Note: the PDK is modified. The flow below ran on IHP SG13G2 with a modified .lib file, in which the cells' delays, pin capacitances and power were randomly rescaled. The results are therefore not those of the original IHP SG13G2. The other PDK files (.lef, .gds, wire RC) are unchanged.

`config.mk`:
```
export PLATFORM = ihp-sg13g2
export DESIGN_NAME = neuron_feeder
export DESIGN_NICKNAME = d
export VERILOG_FILES = /design/src/rtl/neuron_feeder.sv
export SDC_FILE = /design/constraint.sdc
export NUM_CORES = 1
export LEC_CHECK = 0
export ABC_AREA = 1
export ABC_CLOCK_PERIOD_IN_PS = 1500
export BUFFER_PORTS_ARGS = -buffer_cell sg13g2_buf_1
export CAP_MARGIN = 30
export CORE_AREA = 18 18 347 432
export DETAILED_ROUTE_END_ITERATION = 8
export DIE_AREA = 0 0 365 450
export GPL_ROUTABILITY_DRIVEN = 0
export HOLD_SLACK_MARGIN = 0.12
export LIB_FILES = /design/modified/sg13g2_stdcell_typ_1p20V_25C.lib
export PLACE_DENSITY_LB_ADDON = 0.15
export SETUP_SLACK_MARGIN = 0.5
export SYNTH_ARGS = -nofsm -noshare
export SYNTH_HDL_FRONTEND = slang
export SYNTH_SLANG_ARGS = --single-unit
```
`constraint.sdc`:
```
create_clock -name clk -period 1.5 [get_ports clk]
set_clock_uncertainty 0.2 [all_clocks]
set_input_delay 0.225 -clock clk [delete_from_list [all_inputs] [get_ports clk]]
set_output_delay 0.225 -clock clk [all_outputs]
set_load 0.02 [all_outputs]
```
`src/rtl/neuron_feeder.sv`:
```
// Pair buffer and sequencer that drives a neuron_Nbits instance: clears the
// accumulator, streams K buffered (W, X) pairs, then returns the ReLU output.
module neuron_feeder #(
  parameter int N      = 18,
  parameter int DEPTH  = 16,
  parameter int ADDR_W = 4
) (
  input  logic              clk,
  input  logic              rst,
  input  logic              load_valid,
  output logic              load_ready,
  input  logic [N-1:0]      load_w,
  input  logic [N-1:0]      load_x,
  input  logic              buf_clr,
  input  logic [ADDR_W:0]   len,
  input  logic              start,
  output logic              err,
  output logic              busy,
  output logic [N-1:0]      n_w,
  output logic [N-1:0]      n_x,
  output logic              n_en,
  output logic              n_rst_n,
  input  logic [N-1:0]      n_out,
  output logic [N-1:0]      res_data,
  output logic              res_valid,
  input  logic              res_ready
);

  typedef enum logic [2:0] {IDLE, CLEAR, STREAM, SETTLE, RESULT} state_t;

  localparam logic [ADDR_W:0] FULL = (ADDR_W+1)'(DEPTH);

  state_t              state, state_nxt;
  logic [N-1:0]        wbuf [DEPTH];
  logic [N-1:0]        xbuf [DEPTH];
  logic [ADDR_W:0]     cnt;
  logic [ADDR_W:0]     k;
  logic [ADDR_W-1:0]   rd_ptr;
  logic                start_ok;
  logic                load_fire;
  logic                last;

  assign start_ok  = (len != '0) && (len <= cnt);
  assign load_fire = load_valid && load_ready;
  assign last      = ({1'b0, rd_ptr} == (k - 1'b1));

  always_comb begin
    state_nxt = state;
    unique case (state)
      IDLE:    if (start && start_ok) state_nxt = CLEAR;
      CLEAR:   state_nxt = STREAM;
      STREAM:  if (last) state_nxt = SETTLE;
      SETTLE:  state_nxt = RESULT;
      RESULT:  if (res_ready) state_nxt = IDLE;
      default: state_nxt = IDLE;
    endcase
  end

  always_comb begin
    busy       = (state != IDLE);
    load_ready = (state == IDLE) && (cnt < FULL) && !start && !buf_clr && !rst;
    n_en       = (state == STREAM);
    n_w        = n_en ? wbuf[rd_ptr] : '0;
    n_x        = n_en ? xbuf[rd_ptr] : '0;
    // Neuron accumulator is held clear for the whole of our own reset too.
    n_rst_n    = !(rst || (state == CLEAR));
  end

  always_ff @(posedge clk) begin
    if (rst) begin
      state     <= IDLE;
      cnt       <= '0;
      k         <= '0;
      rd_ptr    <= '0;
      res_data  <= '0;
      res_valid <= 1'b0;
      err       <= 1'b0;
    end else begin
      state <= state_nxt;
      err   <= (state == IDLE) && start && !start_ok;

      if ((state == IDLE) && buf_clr) cnt <= '0;
      else if (load_fire)             cnt <= cnt + 1'b1;

      if ((state == IDLE) && start && start_ok) k <= len;

      unique case (state)
        CLEAR:   rd_ptr <= '0;
        STREAM:  rd_ptr <= rd_ptr + 1'b1;
        SETTLE: begin
          res_data  <= n_out;
          res_valid <= 1'b1;
        end
        RESULT:  if (res_ready) res_valid <= 1'b0;
        default: ;
      endcase
    end
  end

  // Pair storage carries no reset; cnt alone defines which entries are live.
  always_ff @(posedge clk) begin
    if (load_fire) begin
      wbuf[cnt[ADDR_W-1:0]] <= load_w;
      xbuf[cnt[ADDR_W-1:0]] <= load_x;
    end
  end

endmodule

```
`ihp-sg13g2_excerpts/config.mk`:
```
# Some lines of ihp-sg13g2/config.mk
# The design's config.mk overrides what is set with ?=.
export DONT_USE_CELLS += \
sg13g2_lgcp_1 \
sg13g2_sighold \
sg13g2_slgcp_1 \
sg13g2_dfrbp_2
export IO_PLACER_V ?= Metal2
export IO_PLACER_H ?= Metal3
export MIN_ROUTING_LAYER    ?= Metal2
export MAX_ROUTING_LAYER    ?= Metal5
```
`ihp-sg13g2_excerpts/tech.lef`:
```
# Some lines of ihp-sg13g2/lef/sg13g2_tech.lef
LAYER Metal2
  TYPE ROUTING ;
  DIRECTION VERTICAL ;
  PITCH 0.48 ;
  WIDTH 0.20 ;
END Metal2
LAYER Metal3
  TYPE ROUTING ;
  DIRECTION HORIZONTAL ;
  PITCH 0.42 ;
  WIDTH 0.20 ;
END Metal3
LAYER Metal4
  TYPE ROUTING ;
  DIRECTION VERTICAL ;
  PITCH 0.48 ;
  WIDTH 0.20 ;
END Metal4
LAYER Metal5
  TYPE ROUTING ;
  DIRECTION HORIZONTAL ;
  PITCH 0.42 ;
  WIDTH 0.20 ;
END Metal5
# Some lines of ihp-sg13g2/lef/sg13g2_stdcell.lef
SITE CoreSite
  CLASS CORE ;
  SIZE 0.48 BY 3.78 ;
END CoreSite
```
`ihp-sg13g2_excerpts/setRC.tcl`:
```
# Some lines of ihp-sg13g2/setRC.tcl
# kohm/um and pF/um, for estimates until the routed wires are extracted.
set_layer_rc -layer Metal2 -resistance 2.53519E-03 -capacitance 1.69121E-04
set_layer_rc -layer Metal3 -resistance 1.54329E-03 -capacitance 1.82832E-04
set_layer_rc -layer Metal4 -resistance 6.31424E-04 -capacitance 1.66454E-04
set_layer_rc -layer Metal5 -resistance 6.84051E-04 -capacitance 8.57431E-05
set_wire_rc -signal -resistance 2.07259E-03 -capacitance 1.73072E-04
set_wire_rc -clock -resistance 2.48603E-03 -capacitance 1.44812E-04
```
`ihp-sg13g2_excerpts/modified/cells.lib`:
```
/* Modified .lib (not the original IHP SG13G2 values) */
/* Excerpt of the modified library that the flow read. It holds, for a selection of cell families,
   the type with the most total area after synthesis of the first run. Some cells of the worst setup
   path after synthesis of the first run are included. Delay tables are given for some arcs of that
   path, cut to the rows and columns near its slews and loads. The other tables are samples, cut to
   their first index points. Everything else is left out. */
/* /design/modified/sg13g2_stdcell_typ_1p20V_25C.lib (modified) */
library (sg13g2_stdcell_typ_1p20V_25C) {
  delay_model : table_lookup;
  capacitive_load_unit (1,pf);
  leakage_power_unit : "1pW";
  time_unit : "1ns";
  voltage_unit : "1V";
  nom_voltage : 1.2;
  power_lut_template (POWER_7x7ds1) {
    variable_1 : input_transition_time;
    variable_2 : total_output_net_capacitance;
  }
  lu_table_template (TIMING_DELAY_7x7ds1) {
    variable_1 : input_net_transition;
    variable_2 : total_output_net_capacitance;
  }
  power_lut_template (passive_POWER_7x1ds1) {
    variable_1 : input_transition_time;
  }
  cell (sg13g2_a21oi_1) {
    area : 9.072;
    cell_leakage_power : 123.635;
    pin (Y) {
      direction : "output";
      function : "!((A1*A2)+B1)";
      timing () {
        related_pin : "A1";
        timing_sense : negative_unate;
        timing_type : combinational;
        cell_rise (TIMING_DELAY_7x7ds1) {
          index_1 ("0.0186, 0.0966");
          index_2 ("0.001, 0.0234");
          values ( \
            "0.0281461, 0.107222", \
            "0.0435887, 0.126697" \
          );
        }
      }
      internal_power () {
        related_pin : "B1";
        rise_power (POWER_7x7ds1) {
          index_1 ("0.0186, 0.0966");
          index_2 ("0.001, 0.0234, 0.039");
          values ( \
            "0.00266778, 0.00320006, 0.00315096", \
            "0.00259707, 0.00290401, 0.00296115" \
          );
        }
      }
    }
    pin (A1) {
      direction : "input";
      capacitance : 0.00325503;
      rise_capacitance : 0.00322479;
      fall_capacitance : 0.00328527;
    }
    pin (A2) {
      direction : "input";
      capacitance : 0.00329345;
      rise_capacitance : 0.00334349;
      fall_capacitance : 0.00324341;
    }
    pin (B1) {
      direction : "input";
      capacitance : 0.00310855;
      rise_capacitance : 0.0031847;
      fall_capacitance : 0.00303241;
    }
  }
  cell (sg13g2_and2_1) {
    area : 9.072;
    cell_leakage_power : 148.619;
    pin (X) {
      direction : "output";
      function : "(A*B)";
      timing () {
        related_pin : "A";
        timing_sense : positive_unate;
        timing_type : combinational;
        cell_rise (TIMING_DELAY_7x7ds1) {
          index_1 ("0.0186, 0.0966");
          index_2 ("0.001, 0.0234");
          values ( \
            "0.0424304, 0.0864525", \
            "0.0630318, 0.107677" \
          );
        }
      }
    }
    pin (A) {
      direction : "input";
      capacitance : 0.0030765;
      rise_capacitance : 0.00307869;
      fall_capacitance : 0.0030743;
    }
    pin (B) {
      direction : "input";
      capacitance : 0.00306871;
      rise_capacitance : 0.00313329;
      fall_capacitance : 0.00300412;
    }
  }
  cell (sg13g2_buf_1) {
    area : 7.2576;
    cell_leakage_power : 131.277;
    pin (X) {
      direction : "output";
      function : "A";
    }
    pin (A) {
      direction : "input";
      capacitance : 0.00310084;
      rise_capacitance : 0.00314104;
      fall_capacitance : 0.00306065;
    }
  }
  cell (sg13g2_buf_8) {
    area : 23.5872;
    pin (X) {
      direction : "output";
      function : "A";
      timing () {
        related_pin : "A";
        timing_sense : positive_unate;
        timing_type : combinational;
        cell_fall (TIMING_DELAY_7x7ds1) {
          index_1 ("0.0186, 0.0966, 0.174");
          index_2 ("0.001, 0.1872");
          values ( \
            "0.0422373, 0.0861513", \
            "0.0671327, 0.111857", \
            "0.0837078, 0.129882" \
          );
        }
      }
    }
    pin (A) {
      direction : "input";
      capacitance : 0.0117351;
      rise_capacitance : 0.0119311;
      fall_capacitance : 0.0115391;
    }
  }
  cell (sg13g2_dfrbpq_1) {
    area : 48.9888;
    cell_leakage_power : 566.673;
    pin (Q) {
      direction : "output";
      function : "IQ";
      timing () {
        related_pin : "CLK";
        timing_sense : non_unate;
        timing_type : rising_edge;
        cell_rise (TIMING_DELAY_7x7ds1) {
          index_1 ("0.0186, 0.0966, 0.174");
          index_2 ("0.001, 0.0234");
          values ( \
            "0.0797191, 0.112994", \
            "0.0988803, 0.132448", \
            "0.111972, 0.145478" \
          );
        }
      }
    }
    pin (CLK) {
      direction : "input";
      capacitance : 0.00312974;
      rise_capacitance : 0.00335537;
      fall_capacitance : 0.0028665;
      internal_power () {
        rise_power (passive_POWER_7x1ds1) {
          index_1 ("0.0186, 0.0966, 0.174");
          values ( \
            "0.0215413, 0.020788, 0.0208395" \
          );
        }
      }
    }
    pin (D) {
      direction : "input";
      capacitance : 0.00160417;
      rise_capacitance : 0.00159277;
      fall_capacitance : 0.00161558;
    }
    pin (RESET_B) {
      direction : "input";
      capacitance : 0.00574793;
      rise_capacitance : 0.00575915;
      fall_capacitance : 0.00573857;
    }
    ff (IQ,IQN) {
      clear : "RESET_B'";
      clocked_on : "CLK";
      next_state : "D";
    }
  }
  cell (sg13g2_inv_1) {
    area : 5.4432;
    cell_leakage_power : 80.6441;
    pin (Y) {
      direction : "output";
      function : "!(A)";
    }
    pin (A) {
      direction : "input";
      capacitance : 0.00309685;
      rise_capacitance : 0.00315274;
      fall_capacitance : 0.00304097;
    }
  }
  cell (sg13g2_inv_4) {
    area : 10.8864;
    pin (Y) {
      direction : "output";
      function : "!(A)";
      timing () {
        related_pin : "A";
        timing_sense : negative_unate;
        timing_type : combinational;
        cell_rise (TIMING_DELAY_7x7ds1) {
          index_1 ("0.0186, 0.0966");
          index_2 ("0.001, 0.0936");
          values ( \
            "0.0085221, 0.0430489", \
            "0.0158437, 0.0646802" \
          );
        }
      }
    }
    pin (A) {
      direction : "input";
      capacitance : 0.0121188;
      rise_capacitance : 0.0123361;
      fall_capacitance : 0.0119014;
    }
  }
  cell (sg13g2_mux2_1) {
    area : 18.144;
    cell_leakage_power : 332.558;
    pin (X) {
      direction : "output";
      function : "(!S*A0)+(S*A1)";
      timing () {
        related_pin : "A0";
        timing_sense : positive_unate;
        timing_type : combinational;
        cell_rise (TIMING_DELAY_7x7ds1) {
          index_1 ("0.0186, 0.0966");
          index_2 ("0.001, 0.0234, 0.039");
          values ( \
            "0.0583219, 0.110455, 0.143224", \
            "0.0845385, 0.136917, 0.169757" \
          );
        }
      }
    }
    pin (A0) {
      direction : "input";
      capacitance : 0.00336447;
      rise_capacitance : 0.00341584;
      fall_capacitance : 0.00331308;
    }
    pin (A1) {
      direction : "input";
      capacitance : 0.00349038;
      rise_capacitance : 0.00354155;
      fall_capacitance : 0.00343921;
    }
    pin (S) {
      direction : "input";
      capacitance : 0.00611088;
      rise_capacitance : 0.00616687;
      fall_capacitance : 0.00605488;
    }
  }
  cell (sg13g2_nand2_1) {
    area : 7.2576;
    cell_leakage_power : 86.1203;
    pin (Y) {
      direction : "output";
      function : "!(A*B)";
    }
    pin (A) {
      direction : "input";
      capacitance : 0.00401144;
      rise_capacitance : 0.00406942;
      fall_capacitance : 0.00395347;
    }
    pin (B) {
      direction : "input";
      capacitance : 0.00413959;
      rise_capacitance : 0.00430348;
      fall_capacitance : 0.00397568;
    }
  }
  cell (sg13g2_nand3_1) {
    area : 9.072;
    pin (Y) {
      direction : "output";
      function : "!(A*B*C)";
      timing () {
        related_pin : "A";
        timing_sense : negative_unate;
        timing_type : combinational;
        cell_fall (TIMING_DELAY_7x7ds1) {
          index_1 ("0.0186, 0.0966");
          index_2 ("0.001, 0.0234, 0.039");
          values ( \
            "0.0364616, 0.149602, 0.226844", \
            "0.0576191, 0.180177, 0.257859" \
          );
        }
      }
    }
    pin (A) {
      direction : "input";
      capacitance : 0.00400288;
      rise_capacitance : 0.00405288;
      fall_capacitance : 0.00395288;
    }
    pin (B) {
      direction : "input";
      capacitance : 0.00418319;
      rise_capacitance : 0.00432972;
      fall_capacitance : 0.00403666;
    }
    pin (C) {
      direction : "input";
      capacitance : 0.00414105;
      rise_capacitance : 0.00430935;
      fall_capacitance : 0.00397275;
    }
  }
  cell (sg13g2_nor2_1) {
    area : 7.2576;
    cell_leakage_power : 92.8743;
    pin (Y) {
      direction : "output";
      function : "!(A+B)";
      timing () {
        related_pin : "A";
        timing_sense : negative_unate;
        timing_type : combinational;
        cell_rise (TIMING_DELAY_7x7ds1) {
          index_1 ("0.0186, 0.0966, 0.174");
          index_2 ("0.001, 0.0234, 0.039");
          values ( \
            "0.0364947, 0.150438, 0.228546", \
            "0.0570812, 0.177515, 0.255885", \
            "0.0682672, 0.201141, 0.280511" \
          );
        }
      }
    }
    pin (A) {
      direction : "input";
      capacitance : 0.00285824;
      rise_capacitance : 0.00283145;
      fall_capacitance : 0.00288503;
    }
    pin (B) {
      direction : "input";
      capacitance : 0.00274392;
      rise_capacitance : 0.0028132;
      fall_capacitance : 0.00267462;
    }
  }
  cell (sg13g2_o21ai_1) {
    area : 9.072;
    cell_leakage_power : 139.304;
    pin (Y) {
      direction : "output";
      function : "!((A1+A2)*B1)";
      timing () {
        related_pin : "A2";
        timing_sense : negative_unate;
        timing_type : combinational;
        cell_rise (TIMING_DELAY_7x7ds1) {
          index_1 ("0.0186, 0.0966");
          index_2 ("0.001, 0.0234");
          values ( \
            "0.0374296, 0.138473", \
            "0.0562543, 0.161275" \
          );
        }
      }
      internal_power () {
        related_pin : "B1";
        rise_power (POWER_7x7ds1) {
          index_1 ("0.0186, 0.0966");
          index_2 ("0.001, 0.0234, 0.039");
          values ( \
            "0.00224398, 0.00292447, 0.00291437", \
            "0.00204077, 0.00261173, 0.00266336" \
          );
        }
      }
    }
    pin (A1) {
      direction : "input";
      capacitance : 0.00360756;
      rise_capacitance : 0.00370667;
      fall_capacitance : 0.00350844;
    }
    pin (A2) {
      direction : "input";
      capacitance : 0.00357444;
      rise_capacitance : 0.00377447;
      fall_capacitance : 0.00337442;
    }
    pin (B1) {
      direction : "input";
      capacitance : 0.0034343;
      rise_capacitance : 0.00353059;
      fall_capacitance : 0.00333801;
    }
  }
  cell (sg13g2_tiehi) {
    area : 7.2576;
    cell_leakage_power : 96.9704;
    pin (L_HI) {
      direction : "output";
      function : "1";
    }
  }
  cell (sg13g2_xnor2_1) {
    area : 14.5152;
    cell_leakage_power : 385.639;
    pin (Y) {
      direction : "output";
      function : "!(A^B)";
      timing () {
        related_pin : "A";
        timing_sense : non_unate;
        timing_type : combinational;
        cell_rise (TIMING_DELAY_7x7ds1) {
          index_1 ("0.0186, 0.0966");
          index_2 ("0.001, 0.0234");
          values ( \
            "0.0380773, 0.13049", \
            "0.0573565, 0.153008" \
          );
        }
      }
    }
    pin (A) {
      direction : "input";
      capacitance : 0.00792672;
      rise_capacitance : 0.00797352;
      fall_capacitance : 0.00787993;
    }
    pin (B) {
      direction : "input";
      capacitance : 0.00717452;
      rise_capacitance : 0.00720455;
      fall_capacitance : 0.00714448;
    }
  }
}
```
The following results are with the modified .lib, not the original.
# [Word-level counts from Yosys, hierarchy flattened]
# Memories as Yosys holds them, arrays and structs flattened. A register that Yosys moved wholly into a read port is not among the register bits.
# Index checks and enable logic that the tools add are counted.
[word_totals] output_inout_bits=60 input_bits=65 mem_count=2 latch_bits=0 elab_cells=62 mem_bits_ro=0 ram_bits=576 reg_bits=37
[op_classes] shifts=0 n_reduce_logical=25 eq_ne=8 add_sub_neg=3 n_mul=0 magnitude_cmp=2 bitwise_logic=0 mux=15 n_div=0
[memory_table] memory="wbuf" words=16 width=18 read_ports=1 rd_ports_with_merged_regs=1 write_ports=1 line_no="34" text="logic [N-1:0] wbuf [DEPTH];"
[memory_table] memory="xbuf" words=16 width=18 read_ports=1 rd_ports_with_merged_regs=1 write_ports=1 line_no="35" text="logic [N-1:0] xbuf [DEPTH];"
[ops] op="18-bit two-way mux" count=2
[ops] op="4-bit two-way mux" count=4
[ops] op="3-bit case mux with 5 select lines" count=1
[ops] op="1-bit logical AND" count=11
[ops] op="3-bit two-way mux" count=3
[ops] op="4-bit case mux with 2 select lines" count=1
[ops] op="3-bit by 2-bit equality test with 1-bit output, second input constant" count=2
[ops] op="5-bit by 1-bit adder with 5-bit output, second input constant" count=1
[ops] op="4-bit by 5-bit equality test with 1-bit output" count=1
[ops] op="5-bit less-or-equal comparator" count=1
[ops] op="1-bit zero test" count=5
[ops] op="5-bit less-than comparator, second input constant" count=1
[ops] op="5-bit nonzero test" count=1
[ops] op="5-bit by 1-bit subtractor with 5-bit output, second input constant" count=1
[ops] op="4-bit by 1-bit adder with 4-bit output, second input constant" count=1
[ops] op="2-bit inequality test, second input constant" count=2
[ops] op="2-bit nonzero test" count=2
[ops] op="3-bit by 1-bit equality test with 1-bit output, second input constant" count=1
[ops] op="3-bit equality test, second input constant" count=1
[ops] op="3-bit zero test" count=1
[ops] op="1-bit two-way mux" count=3
[ops] op="3-bit AND reduction" count=1
[ops] op="3-bit nonzero test" count=1
[ops] op="2-bit by 1-bit inequality test with 1-bit output, second input constant" count=1
[ops] op="other kinds (4)" count=4

# [Depth between registers and ports, before layout]
# Gate-level depths: netlist of the first run.
[logic_depth] ltp_word=8 depth_mapped=13 ltp_nobuf=11

# [Least setup slack after synthesis of the first run]
# No wires, ideal clock.
[synth_timing] path_kind="in2reg" start="in rst" end="mem wbuf[5][0]" setup_slack_ps=162 path_buffers=5 setup_ps=62 t_required_ps=1238 arrival_time_ps=1077 stages=13 cell_sequence="buf_8 > nor2_1 > nand3b_1 > nor2_2 > nand2_2 > inv_4 > nand3_1 > buf_4 > buf_8 > nand2b_1 > buf_4 > buf_8 > o21ai_1"
[synth_via] elab_chain_cells=5
[synth_rtl] element="start, declared" line_no="9" text="input logic rst,"
[synth_rtl] element="1-bit zero test" line_no="61" text="load_ready = (state == IDLE) && (cnt < FULL) && !start && !buf_clr && !rst;"
[synth_rtl] element="1-bit logical AND" line_no="61"
[synth_rtl] element="named net load_ready" line_no="11" text="output logic load_ready,"
[synth_rtl] element="1-bit logical AND" line_no="44" text="assign load_fire = load_valid && load_ready;"
[synth_rtl] element="1-bit two-way mux" line_no="102" text="if (load_fire) begin"
[synth_rtl] element="1-bit two-way mux (not written as such)" line_no="103" text="wbuf[cnt[ADDR_W-1:0]] <= load_w;"
[synth_rtl] element="end, declared" line_no="34"
# The timed path passes the listed nets, and every way through them passes these cells.

# [Cells and area after synthesis of the first run, for the excerpt's cell types]
[synth_cells_by_type] cell_type="dfrbpq_1" count=617 area_um2=30226.1
[synth_cells_by_type] cell_type="o21ai_1" count=887 area_um2=8046.9
[synth_cells_by_type] cell_type="a21oi_1" count=520 area_um2=4717.4
[synth_cells_by_type] cell_type="nor2_1" count=320 area_um2=2322.4
[synth_cells_by_type] cell_type="nand2_1" count=288 area_um2=2090.2
[synth_cells_by_type] cell_type="buf_1" count=207 area_um2=1502.3
[synth_cells_by_type] cell_type="inv_1" count=252 area_um2=1371.7
[synth_cells_by_type] cell_type="mux2_1" count=48 area_um2=870.9
[synth_cells_by_type] cell_type="nand3_1" count=48 area_um2=435.5
[synth_cells_by_type] cell_type="buf_8" count=7 area_um2=165.1
[synth_cells_by_type] cell_type="and2_1" count=10 area_um2=90.7
[synth_cells_by_type] cell_type="xnor2_1" count=2 area_um2=29.0
[synth_cells_by_type] cell_type="inv_4" count=1 area_um2=10.9
[synth_cells_by_type] cell_type="tiehi" count=1 area_um2=7.3
[synth_cells_by_type] cell_type="types not in the excerpt (14)" count=152 area_um2=1821.4
[synth_cells_by_type] cell_type="total" count=3360 area_um2=53707.8

# [Slew, load and delay along the worst setup path after synthesis of the first run]
# No wires, ideal clock.
[synth_path_start] path_kind="in2reg" input_arrival_ns=0.2250
[synth_arcs] cell_type="buf_8" pins="A->X" edges="fall->fall" in_slew_ns=0.0000 fanout=9 output_load_pF=0.0272 cell_delay_ns=0.0425 out_arrival_ns=0.2675
[synth_arcs] cell_type="nor2_1" pins="A->Y" edges="fall->rise" in_slew_ns=0.0168 fanout=2 output_load_pF=0.0075 cell_delay_ns=0.0689 out_arrival_ns=0.3363
[synth_arcs] cell_type="nand3b_1" pins="B->Y" edges="rise->fall" in_slew_ns=0.0687 fanout=1 output_load_pF=0.0051 cell_delay_ns=0.0816 out_arrival_ns=0.4179
[synth_arcs] cell_type="nor2_2" pins="B->Y" edges="fall->rise" in_slew_ns=0.0614 fanout=2 output_load_pF=0.0279 cell_delay_ns=0.1142 out_arrival_ns=0.5321
[synth_arcs] cell_type="nand2_2" pins="A->Y" edges="rise->fall" in_slew_ns=0.1175 fanout=5 output_load_pF=0.0298 cell_delay_ns=0.1097 out_arrival_ns=0.6419
[synth_arcs] cell_type="inv_4" pins="A->Y" edges="fall->rise" in_slew_ns=0.0921 fanout=6 output_load_pF=0.0231 cell_delay_ns=0.0269 out_arrival_ns=0.6687
[synth_arcs] cell_type="nand3_1" pins="A->Y" edges="rise->fall" in_slew_ns=0.0221 fanout=1 output_load_pF=0.0049 cell_delay_ns=0.0570 out_arrival_ns=0.7257
[synth_arcs] cell_type="buf_4" pins="A->X" edges="fall->fall" in_slew_ns=0.0571 fanout=4 output_load_pF=0.0208 cell_delay_ns=0.0635 out_arrival_ns=0.7892
[synth_arcs] cell_type="buf_8" pins="A->X" edges="fall->fall" in_slew_ns=0.0214 fanout=10 output_load_pF=0.0362 cell_delay_ns=0.0514 out_arrival_ns=0.8406
[synth_arcs] cell_type="nand2b_1" pins="A_N->Y" edges="fall->fall" in_slew_ns=0.0195 fanout=1 output_load_pF=0.0049 cell_delay_ns=0.0660 out_arrival_ns=0.9066
[synth_arcs] cell_type="buf_4" pins="A->X" edges="fall->fall" in_slew_ns=0.0393 fanout=9 output_load_pF=0.0549 cell_delay_ns=0.0736 out_arrival_ns=0.9802
[synth_arcs] cell_type="buf_8" pins="A->X" edges="fall->fall" in_slew_ns=0.0375 fanout=10 output_load_pF=0.0337 cell_delay_ns=0.0560 out_arrival_ns=1.0362
[synth_arcs] cell_type="o21ai_1" pins="A2->Y" edges="fall->rise" in_slew_ns=0.0192 fanout=1 output_load_pF=0.0016 cell_delay_ns=0.0403 out_arrival_ns=1.0765
[synth_path_end] arrival_time_ns=1.0765 t_required_ns=1.2382 setup_slack_ns=0.1617

The following results are with the modified .lib, not the original.
==> metrics.md, run 1 <==
| Metric | Value |
|---|---|
| Gr usage total | 11.1% |
| HPWL after detailed placement | 97900 um |
| Crit path DAT | 1.04 ns |
| CP startpoint kind | flop |
| Well Taps | 0 |
| I/O Pins | 125 |
| FMAX | 684 MHz |
| Max-fanout violation count | 1 |
| CP Capture Type | primary output |
| Failing checks | max-fanout violations |
| Dpl cell area | 62600 sq um |
| Final Util | 64.5% |
| Switching power | 7.92 mW |
| Min-delay src | cnt[2] |
| Internal power | 57.9 mW |
| Max-cap viol count | 0 |
| Most used cell, CP | buf_16 |
| Outcome | finished with violations |
| Number of antenna-violating nets in the routed design | 0 |
| DP Worst Slack | -0.0974 ns |
| Rows | 109 |
| CTS buffer count | 95 |
| Vias in the first global route | 29.7k |
| Overflow after GRT | 0 |
| Sequence of cells on the critical path | buf_16, buf_16, buf_16, buf_8, o21ai_1, a21oi_1, nor2_1, o21ai_1, nand3_1, a21oi_2, buf_2 |
| Min Hold Slack | 0.0314 ns |
| Per-cell routed wire length | 27.3 um |
| Sequential share of power | 67.7% |
| Clock power frac | 26.7% |
| Largest net degree at the start of global routing | 17 |
| Fin crit share | 97.4% |
| N_diodes | 0 |
| Horiz. Die Dim | 365 um |
| Detailed-route via count | 29.2k |
| Final Hold Viols | 0 |
| Share of cells above drive strength 1 | 19.5% |
| Setup WS post-layout | 0.0386 ns |
| First-pass GRT wire length | 214000 um |
| Crit path max fanout | 6 |
| Clock Root Buffer | buf_16 |
| DRC viols | 0 |
| Synth warn | 1 |
| Final instance area | 87300 sq um |
| Leak Pwr | 5750 nW |
| CTS H-tree lvls | 4 |
| Vias per Instance | 5.58 |
| Initial antenna violation count | 1 |
| Total Negative Setup Slacks | 0 ns |
| Layout net count | 5307 |
| Tmin final | 1.46 ns |
| Max VDD drop | 38400 uV |
| Slowest cell on the critical path | nand3_1 |
| Clock slew at reported path FFs | 0.02 ns |
| Final wirelength | 143000 um |
| Synth Cell Area | 53700 sq um |
| Die Height | 450 um |
| Switch share | 12.0% |
| Flop and latch count out of synthesis | 617 |
| Required @ worst endpoint | 1.07 ns |
| Post-Layout Cell Count | 5244 |
| Actual slew at the worst max-slew pin | 0.434 ns |
| Final Setup Violations | 0 |
| Setup CP Type | reg -> out |
| Drt first-iter violations | 1462 |
| P per Cell Area | 755 nW/um^2 |
| DR pass1 iterations | 7 |
| RSZ-0062 raised after global routing | true |
| Clock Sinks | 617 |
| Cell count after placement | 4334 |
| Mapped Cells | 3360 |
| Relative slew slack | 82.7% |
| Initial core utilization | 39.7% |
| Worst-skew pair later-pin latency | 0.25 ns |
| Register area share after synthesis | 56.3% |
| CP Buf/Inv Count | 5 |
| Max clock buf depth | 3 |
| Worst R2R Start | state[2] |
| Total die area | 164000 sq um |
| Port bufs | 124 |
| Slew Viols, Final | 0 |
| CORE AREA | 135000 sq um |
| Family with the most delay on the worst path | buffers and inverters |
| Combinational share of power | 5.6% |
| Netlist cell types | 28 |
| Worst hold path class | reg -> reg |
| CTS tree | built |
| Area grow syn2layout | 62.5% |
| CP max stage delay | 0.13 ns |
| Total Power | 65.9 mW |
| Avg Cell Area, Syn | 16.0 sq um |
[per-layer routing]
metal	part of all wire [%]	vias up	track usage (%)	wire, um
Metal1	-	15000	-	-
Metal2	54	13600	27.6	78100
Metal3	42	575	17.4	60800
Metal4	3.1	2	0.262	4450
Metal5	0.0084	-	0	12
[power groups by stage]
stage | Sequential, mW | Combinational (mW) | Clock [mW]
final | 44.6 | 3.69 | 17.6
after global routing | 44.6 | 3.97 | 18.3
after CTS | 44.6 | 3.30 | 17.6
after detailed placement | 44.9 | 2.30 | 0
after global placement | 44.8 | 2.28 | 0
after floorplan | 44.8 | 1.53 | 0
[state kept, by name, summed over array words and instances, names as in the netlist, named ones only]
signal     flops
cnt            5
res_valid      1
state          3
res_data      18
err            1
xbuf         288
rd_ptr         4
wbuf         288
k              5
[final cells by class]
class                   count  area, sq um
inverters                 253         1410
repair buffers           1479        25600
fillers                  6514        48000
clock buffers              98         4450
tie cells                 617         4480
flip-flops and latches    617        30200
multi-input cells        2179        21100
clock inverters             1         5.44
[final timing paths]
kind	end	slack, ns	cells after the start
max	n_x[12]	0.04	11
min	cnt[2]	0.03	2
max reg2reg	xbuf[0][7]	0.13	18
min reg2reg	cnt[2]	0.03	2
[logic make-up after synthesis]
family          after synthesis  share of synthesized area [%]
buf+inv                     563                           7.99
other cells                   1                         0.0135
xor+xnor                      3                         0.0811
simple gates                711                           10.0
flops                       617                           56.3
mux                          48                           1.62
compound gates             1417                           24.0
[placed cells by master, fill, tap and decap left out, drive strengths merged]
cell           n
a21oi        520
a221oi         2
a22oi          8
and2          10
and3           2
buf          864
dfrbpq       617
dlygate4sd2    1
dlygate4sd3  712
inv          254
mux2          48
nand2        290
nand2b         7
nand3         48
nand3b         1
nor2         322
nor2b          2
nor3          28
nor4           1
o21ai        887
tiehi        617
xnor2          2
xor2           1
[cells in the mapped netlist]
cell type | number | area [sq um]
nor4_1 | 1 | 10.9
a21oi_1 | 520 | 4720
buf_2 | 28 | 254
xnor2_1 | 2 | 29.0
nor3_2 | 3 | 49.0
nor2_1 | 320 | 2320
nor3_1 | 25 | 227
nand3_1 | 48 | 435
buf_1 | 207 | 1500
a22oi_1 | 8 | 86.8
buf_8 | 7 | 165
tiehi | 1 | 7.26
inv_1 | 252 | 1370
nor2_2 | 2 | 21.8
nand3b_1 | 1 | 12.7
mux2_1 | 48 | 871
inv_4 | 1 | 10.9
xor2_1 | 1 | 14.5
buf_4 | 68 | 987
a221oi_1 | 2 | 29.0
nand2b_1 | 7 | 63.5
and3_1 | 2 | 25.4
and2_1 | 10 | 90.7
nand2_1 | 288 | 2090
o21ai_1 | 887 | 8050
dfrbpq_1 | 617 | 30200
nand2_2 | 2 | 21.8
nor2b_1 | 2 | 18.1
[worst reg2reg max path: stages, from the launching register on]
cell      delay [ns]
dfrbpq_2        0.09
nor2_2          0.06
buf_1           0.05
buf_1           0.04
buf_1           0.04
buf_2           0.05
nand2_2         0.05
nor2_2          0.08
nand2_2         0.06
buf_8           0.06
nor3_2          0.07
buf_4           0.09
nand2_2         0.06
buf_8           0.08
buf_8           0.05
buf_16          0.05
buf_16          0.05
nor2_2          0.05
a21oi_2         0.02
[timing repair]
item,4_1_cts,5_1_grt
gates cloned,0,0
pin swaps,92,142
endpoints found under the hold margin,616,14
hold buffers,708,5
setup buffers,34,64
setup endpoints to repair,625,647
gates resized for setup,504,423
(Power assumes the default switching activity.)
==> run 2, diff against run 1 <==
--- a/config.mk
+++ b/config.mk
@@ -9,9 +9,9 @@
 export ABC_CLOCK_PERIOD_IN_PS = 1500
 export BUFFER_PORTS_ARGS = -buffer_cell sg13g2_buf_1
 export CAP_MARGIN = 30
-export CORE_AREA = 18 18 347 432
+export CORE_AREA = 18 18 313 389
 export DETAILED_ROUTE_END_ITERATION = 8
-export DIE_AREA = 0 0 365 450
+export DIE_AREA = 0 0 331 407
 export GPL_ROUTABILITY_DRIVEN = 0
 export HOLD_SLACK_MARGIN = 0.12
 export LIB_FILES = /design/modified/sg13g2_stdcell_typ_1p20V_25C.lib
The following results are with the modified .lib, not the original.
==> run 2 against run 1 <==
Net effect: sequential power about the same; register-to-register slack about the same; highest routed layer unchanged; clock power about the same; critical path depth decreased by 1; the flow still finishes with violations (max-fanout violations); largest power group unchanged; largest cell class unchanged.
==> metrics.md, run 2 (synthesis results as in run 1) <==
| Metric | Value |
|---|---|
| Outcome | finished with violations |
| Failing checks | max-fanout violations |
| Fin crit share | 95.8% |
| CTS buffer count | 95 |
| Max clock buf depth | 3 |
| FMAX | 696 MHz |
| Number of antenna-violating nets in the routed design | 0 |
| RSZ-0062 raised after global routing | true |
| Detailed-route via count | 30.3k |
| Worst R2R Start | state[2] |
| WL Metal3 | 58400 um |
| Top layer in use | Metal5 |
| Min-delay src | cnt[2] |
| Well Taps | 0 |
| CTS H-tree lvls | 4 |
| DR pass1 iterations | 5 |
| Filler Cell Count | 4182 |
| Leak Pwr | 3300 nW |
| I/O Pins | 125 |
| Crit path max fanout | 8 |
| Share of cells above drive strength 1 | 17.4% |
| Setup CP Type | reg -> out |
| Initial core utilization | 49.7% |
| Final wirelength | 145000 um |
| Clock Sinks | 617 |
| Sequential share of power | 67.9% |
| Clock Root Buffer | buf_16 |
| Total Negative Setup Slacks | 0 ns |
| Combinational share of power | 5.4% |
| CP Capture Type | primary output |
| CORE AREA | 108000 sq um |
| Metal2 Routed Length | 78800 um |
| R2R depth | 16 |
| Die Height | 407 um |
| Final instance area | 83800 sq um |
| Internal power | 57.9 mW |
| Worst R2R End | xbuf[9][0] |
| Max VDD drop | 17500 uV |
| Per-cell routed wire length | 27.8 um |
| Slew Viols, Final | 0 |
| Required @ worst endpoint | 1.07 ns |
| Setup WS post-layout | 0.0624 ns |
| Actual slew at the worst max-slew pin | 0.446 ns |
| N_diodes | 0 |
| Most frequent cells in the layout | 887 x o21ai_1, 709 x dlygate4sd3_1, 617 x tiehi, 614 x dfrbpq_1, 445 x a21oi_1 |
| Switch share | 11.9% |
| Relative slew slack | 82.2% |
| Vias per Instance | 5.81 |
| HPWL after detailed placement | 94100 um |
| Max-fanout violation count | 1 |
| Drt first-iter violations | 2017 |
| Final Setup Violations | 0 |
| Total Power | 65.6 mW |
| CTS tree | built |
| Layout net count | 5276 |
| Switching power | 7.78 mW |
| Final Hold Viols | 0 |
| Crit path DAT | 1.01 ns |
| Gr usage total | 13.4% |
| Dpl cell area | 62700 sq um |
| Rows | 97 |
| Worst hold path class | reg -> reg |
| Area grow syn2layout | 56.0% |
| Hold depth | 2 |
| Vias in the first global route | 29.6k |
| Largest net degree at the start of global routing | 17 |
| CP startpoint kind | flop |
| Clock power frac | 26.6% |
| Overflow after GRT | 0 |
| Horiz. Die Dim | 331 um |
| First-pass GRT wire length | 212000 um |
| Hold EP | cnt[2] |
| Port bufs | 124 |
| Metal4 WL | 7850 um |
| Max-cap viol count | 0 |
| Initial antenna violation count | 2 |
| P per Cell Area | 784 nW/um^2 |
| Total die area | 135000 sq um |
| Tmin final | 1.44 ns |
| Post-Layout Cell Count | 5213 |
| DP Worst Slack | -0.0806 ns |
| Reg-to-reg slack, setup | 0.13 ns |
| Cell count after placement | 4344 |
| Clock slew at reported path FFs | 0.02 ns |
| Commonest non-fill, non-tap cell in the layout | o21ai_1 |
| DRC viols | 0 |
| Worst-skew pair later-pin latency | 0.24 ns |
==> run 2: power by group through the flow <==
stage          Clock (mW)  Sequential (mW)  Combinational (mW)
2_1_floorplan           0             44.8                1.53
3_3_place_gp            0             44.8                2.29
4_1_cts              17.5             44.6                3.29
5_1_grt              18.1             44.6                3.83
3_5_place_dp            0             44.8                2.31
6_report             17.5             44.6                3.56
==> run 2: worst max-delay path by stage <==
stage / from / to / slack, ns / cells past startpoint
floorplan: rst / wbuf[5][0] / 0.18 / 13
global placement: rst / xbuf[8][4] / -0.04 / 11
detailed placement: rst / xbuf[0][2] / -0.08 / 12
CTS: flop / n_x[13] / 0.01 / 10
global route: flop / n_w[12] / -0.1 / 8
finish: flop / n_x[5] / 0.06 / 10
==> run 2: critical path, cell delays in order, from the launching register on <==
cell and delay, ns:
dfrbpq_2 0.10, buf_8 0.06, buf_8 0.06, buf_8 0.06, buf_8 0.05, mux2_1 0.11, a21oi_1 0.04, a21oi_1 0.05
nand2_1 0.08, a21oi_2 0.09, buf_8 0.07
==> run 2: cell type report <==
cell class	count	area [sq um]	area share [%]
clock buffers	98	4450	5.31
clock inverters	1	5.44	0.00650
inverters	253	1400	1.67
multi-input cells	2179	20800	24.8
flip-flops and latches	617	30200	36.1
tie cells	617	4480	5.35
repair buffers	1448	22500	26.8
==> run 2: stage by stage <==
stage	utilization [%]	hold WS, ns
4_1_cts	74.4	-0.0168
3_3_place_gp	58.0	-0.0567
5_1_grt	77.5	0.0364
2_1_floorplan	-	-0.0643
3_5_place_dp	58.0	-0.0549
6_report	77.5	0.0243
==> run 2: repair_timing <==
item / 4_1_cts / 5_1_grt
gates resized for setup: 289 / 338
pin swaps: 68 / 93
hold buffers: 706 / 5
setup buffers: 17 / 42
hold endpoints to repair: 616 / 10
endpoints found under the setup margin: 622 / 629
==> run 2: routing by layer <==
| metal | GRT usage, % | vias up |
|---|---|---|
| Metal1 | - | 15000 |
| Metal4 | 0.164 | 6 |
| Metal5 | 0 | - |
| Metal3 | 20.2 | 1090 |
| Metal2 | 34.3 | 14200 |
==> run 3, diff against run 2 <==
--- a/config.mk
+++ b/config.mk
@@ -6,7 +6,7 @@
 export NUM_CORES = 1
 export LEC_CHECK = 0
 export ABC_AREA = 1
-export ABC_CLOCK_PERIOD_IN_PS = 1500
+export ABC_CLOCK_PERIOD_IN_PS = 1600
 export BUFFER_PORTS_ARGS = -buffer_cell sg13g2_buf_1
 export CAP_MARGIN = 30
 export CORE_AREA = 18 18 313 389
==> constraint.sdc (replaced) <==
create_clock -name clk -period 1.6 [get_ports clk]
set_clock_uncertainty 0.2 [all_clocks]
set_input_delay 0.24 -clock clk [delete_from_list [all_inputs] [get_ports clk]]
set_output_delay 0.24 -clock clk [all_outputs]
set_load 0.02 [all_outputs]
The following results are with the modified .lib, not the original.
==> run 3 against run 2 <==
Net effect: the flow still finishes with violations (max-fanout violations); power fell by 6.1%; cell area up 1.0%; non-clock buffer count increased by 24; clock power fell by 6%; first-iteration DRC count is 8.3% higher; sequential power down 6.3%; critical path depth is the same; setup slack better by 0.024 ns; flip-flop and latch count stayed put; sequential share of layout area decreased by 0.37 points.
==> metrics.md, run 3 (synthesis results as in run 1) <==
| Metric | Value |
|---|---|
| Outcome | finished with violations |
| Failing checks | max-fanout violations |
| Per-cell routed wire length | 28.8 um |
| Total die area | 135000 sq um |
| Final Setup Violations | 0 |
| FMAX | 661 MHz |
| Filler Cell Count | 4126 |
| Final instance area | 84600 sq um |
| HPWL after detailed placement | 94700 um |
| Die Height | 407 um |
| Worst R2R Start | state[2] |
| N_diodes | 0 |
| Max VDD drop | 15800 uV |
| Dpl cell area | 62100 sq um |
| WL Metal3 | 59500 um |
| Sequence of cells on the critical path | buf_2, buf_8, buf_1, buf_4, mux2_1, a21oi_1, a21oi_1, o21ai_1, a21oi_2, buf_8 |
| Initial antenna violation count | 1 |
| Max clock buf depth | 3 |
| Final Hold Viols | 0 |
| I/O Pins | 125 |
| Family with the most delay on the worst path | buffers and inverters |
| Metal4 WL | 10500 um |
| DR pass1 iterations | 5 |
| Number of antenna-violating nets in the routed design | 0 |
| Commonest non-fill, non-tap cell in the layout | o21ai_1 |
| Required @ worst endpoint | 1.16 ns |
| Max-fanout violation count | 1 |
| RSZ-0062 raised after global routing | true |
| Worst-skew pair later-pin latency | 0.24 ns |
| Vias per Instance | 5.94 |
| Horiz. Die Dim | 331 um |
| Most frequent cells in the layout | 887 x o21ai_1, 715 x dlygate4sd3_1, 617 x tiehi, 612 x dfrbpq_1, 429 x a21oi_1 |
| Crit path max fanout | 8 |
| Share of cells above drive strength 1 | 17.5% |
| CP Buf/Inv Count | 5 |
| CORE AREA | 108000 sq um |
| Setup WS post-layout | 0.0861 ns |
| CP max stage delay | 0.12 ns |
| Clock slew at reported path FFs | 0.02 ns |
| Detailed-route via count | 31.1k |
| Rows | 97 |
| Min Hold Slack | 0.0267 ns |
| Initial core utilization | 49.7% |
| Slowest cell on the critical path | dfrbpq_2 |
| CP Capture Type | primary output |
| Vias in the first global route | 30.0k |
| Well Taps | 0 |
| Setup CP Type | reg -> out |
| Port bufs | 124 |
| Fin crit share | 94.6% |
| DRC viols | 0 |
| Clock Root Buffer | buf_16 |
| Actual slew at the worst max-slew pin | 0.397 ns |
| Min-delay src | cnt[0] |
| P per Cell Area | 728 nW/um^2 |
| Leak Pwr | 3240 nW |
| Gr usage total | 13.5% |
| CTS buffer count | 95 |
| Reg area | 30200 sq um |
| First-pass GRT wire length | 215000 um |
| Relative slew slack | 84.2% |
| Final wirelength | 151000 um |
| Area grow syn2layout | 57.6% |
| Max-cap viol count | 0 |
| Crit path DAT | 1.07 ns |
| Tmin final | 1.51 ns |
| CP startpoint kind | flop |
| Area of the multi-input gates | 20800 sq um |
| Layout net count | 5300 |
| Slew Viols, Final | 0 |
| Worst hold path class | reg -> reg |
| Drt first-iter violations | 2184 |
| Overflow after GRT | 0 |
| Clock Sinks | 617 |
| CTS H-tree lvls | 4 |
| Metal2 Routed Length | 80800 um |
| Largest net degree at the start of global routing | 17 |
| CTS tree | built |
| DP Worst Slack | -0.0609 ns |
==> run 3: timing repair <==
action | 4_1_cts | 5_1_grt
setup buffers | 40 | 52
gates resized for setup | 350 | 422
pin swaps | 45 | 92
hold buffers | 696 | 21
endpoints found under the hold margin | 616 | 28
setup endpoints to repair | 616 | 645
==> run 3: final cells by class <==
type                       instances  area share, %
sequential                       617           35.7
clock inverter                     1        0.00643
clock buffer                      98           5.25
timing repair buffer            1472           27.5
multi-input combinational       2179           24.6
inverter                         253           1.66
tie                              617           5.29
==> run 3: tightest hold or removal path: cells and delay by family, from the launching register on <==
family | cells | cell delay [ns]
simple gates | 2 | 0.09
flops | 1 | 0.11
==> run 3: path summary, 6_finish.rpt <==
check                              endpoint  slack [ns]  cells after the start
worst max-delay path                 n_x[2]        0.09                     10
worst min-delay path                 cnt[0]        0.03                      2
worst max register to register  wbuf[1][12]        0.15                     15
worst min register to register       cnt[0]        0.03                      2
==> run 3: report_power, final <==
part           switching [mW]  internal [mW]
clock                    5.58           10.9
combinational            1.71           1.62
sequential              0.136           41.7
total                    7.42           54.2
==> run 3: stage by stage <==
step | setup TNS, ns | instances | util, % | total power, mW
CTS | 0 | 5164 | 74.0 | 61.1
floorplan | 0 | 3976 | - | 43.3
global route | -0.301 | 5237 | 78.3 | 62.3
detailed placement | -0.225 | 4329 | 57.5 | 44.1
global placement | 0 | 4328 | 57.5 | 44.1
finish | 0 | 5237 | 78.3 | 61.6
==> run 3: routing by layer <==
layer   track usage, %  share of wire (%)
Metal2            34.6                 54
Metal5               0              0.068
Metal4           0.347                7.0
Metal3            20.4                 39
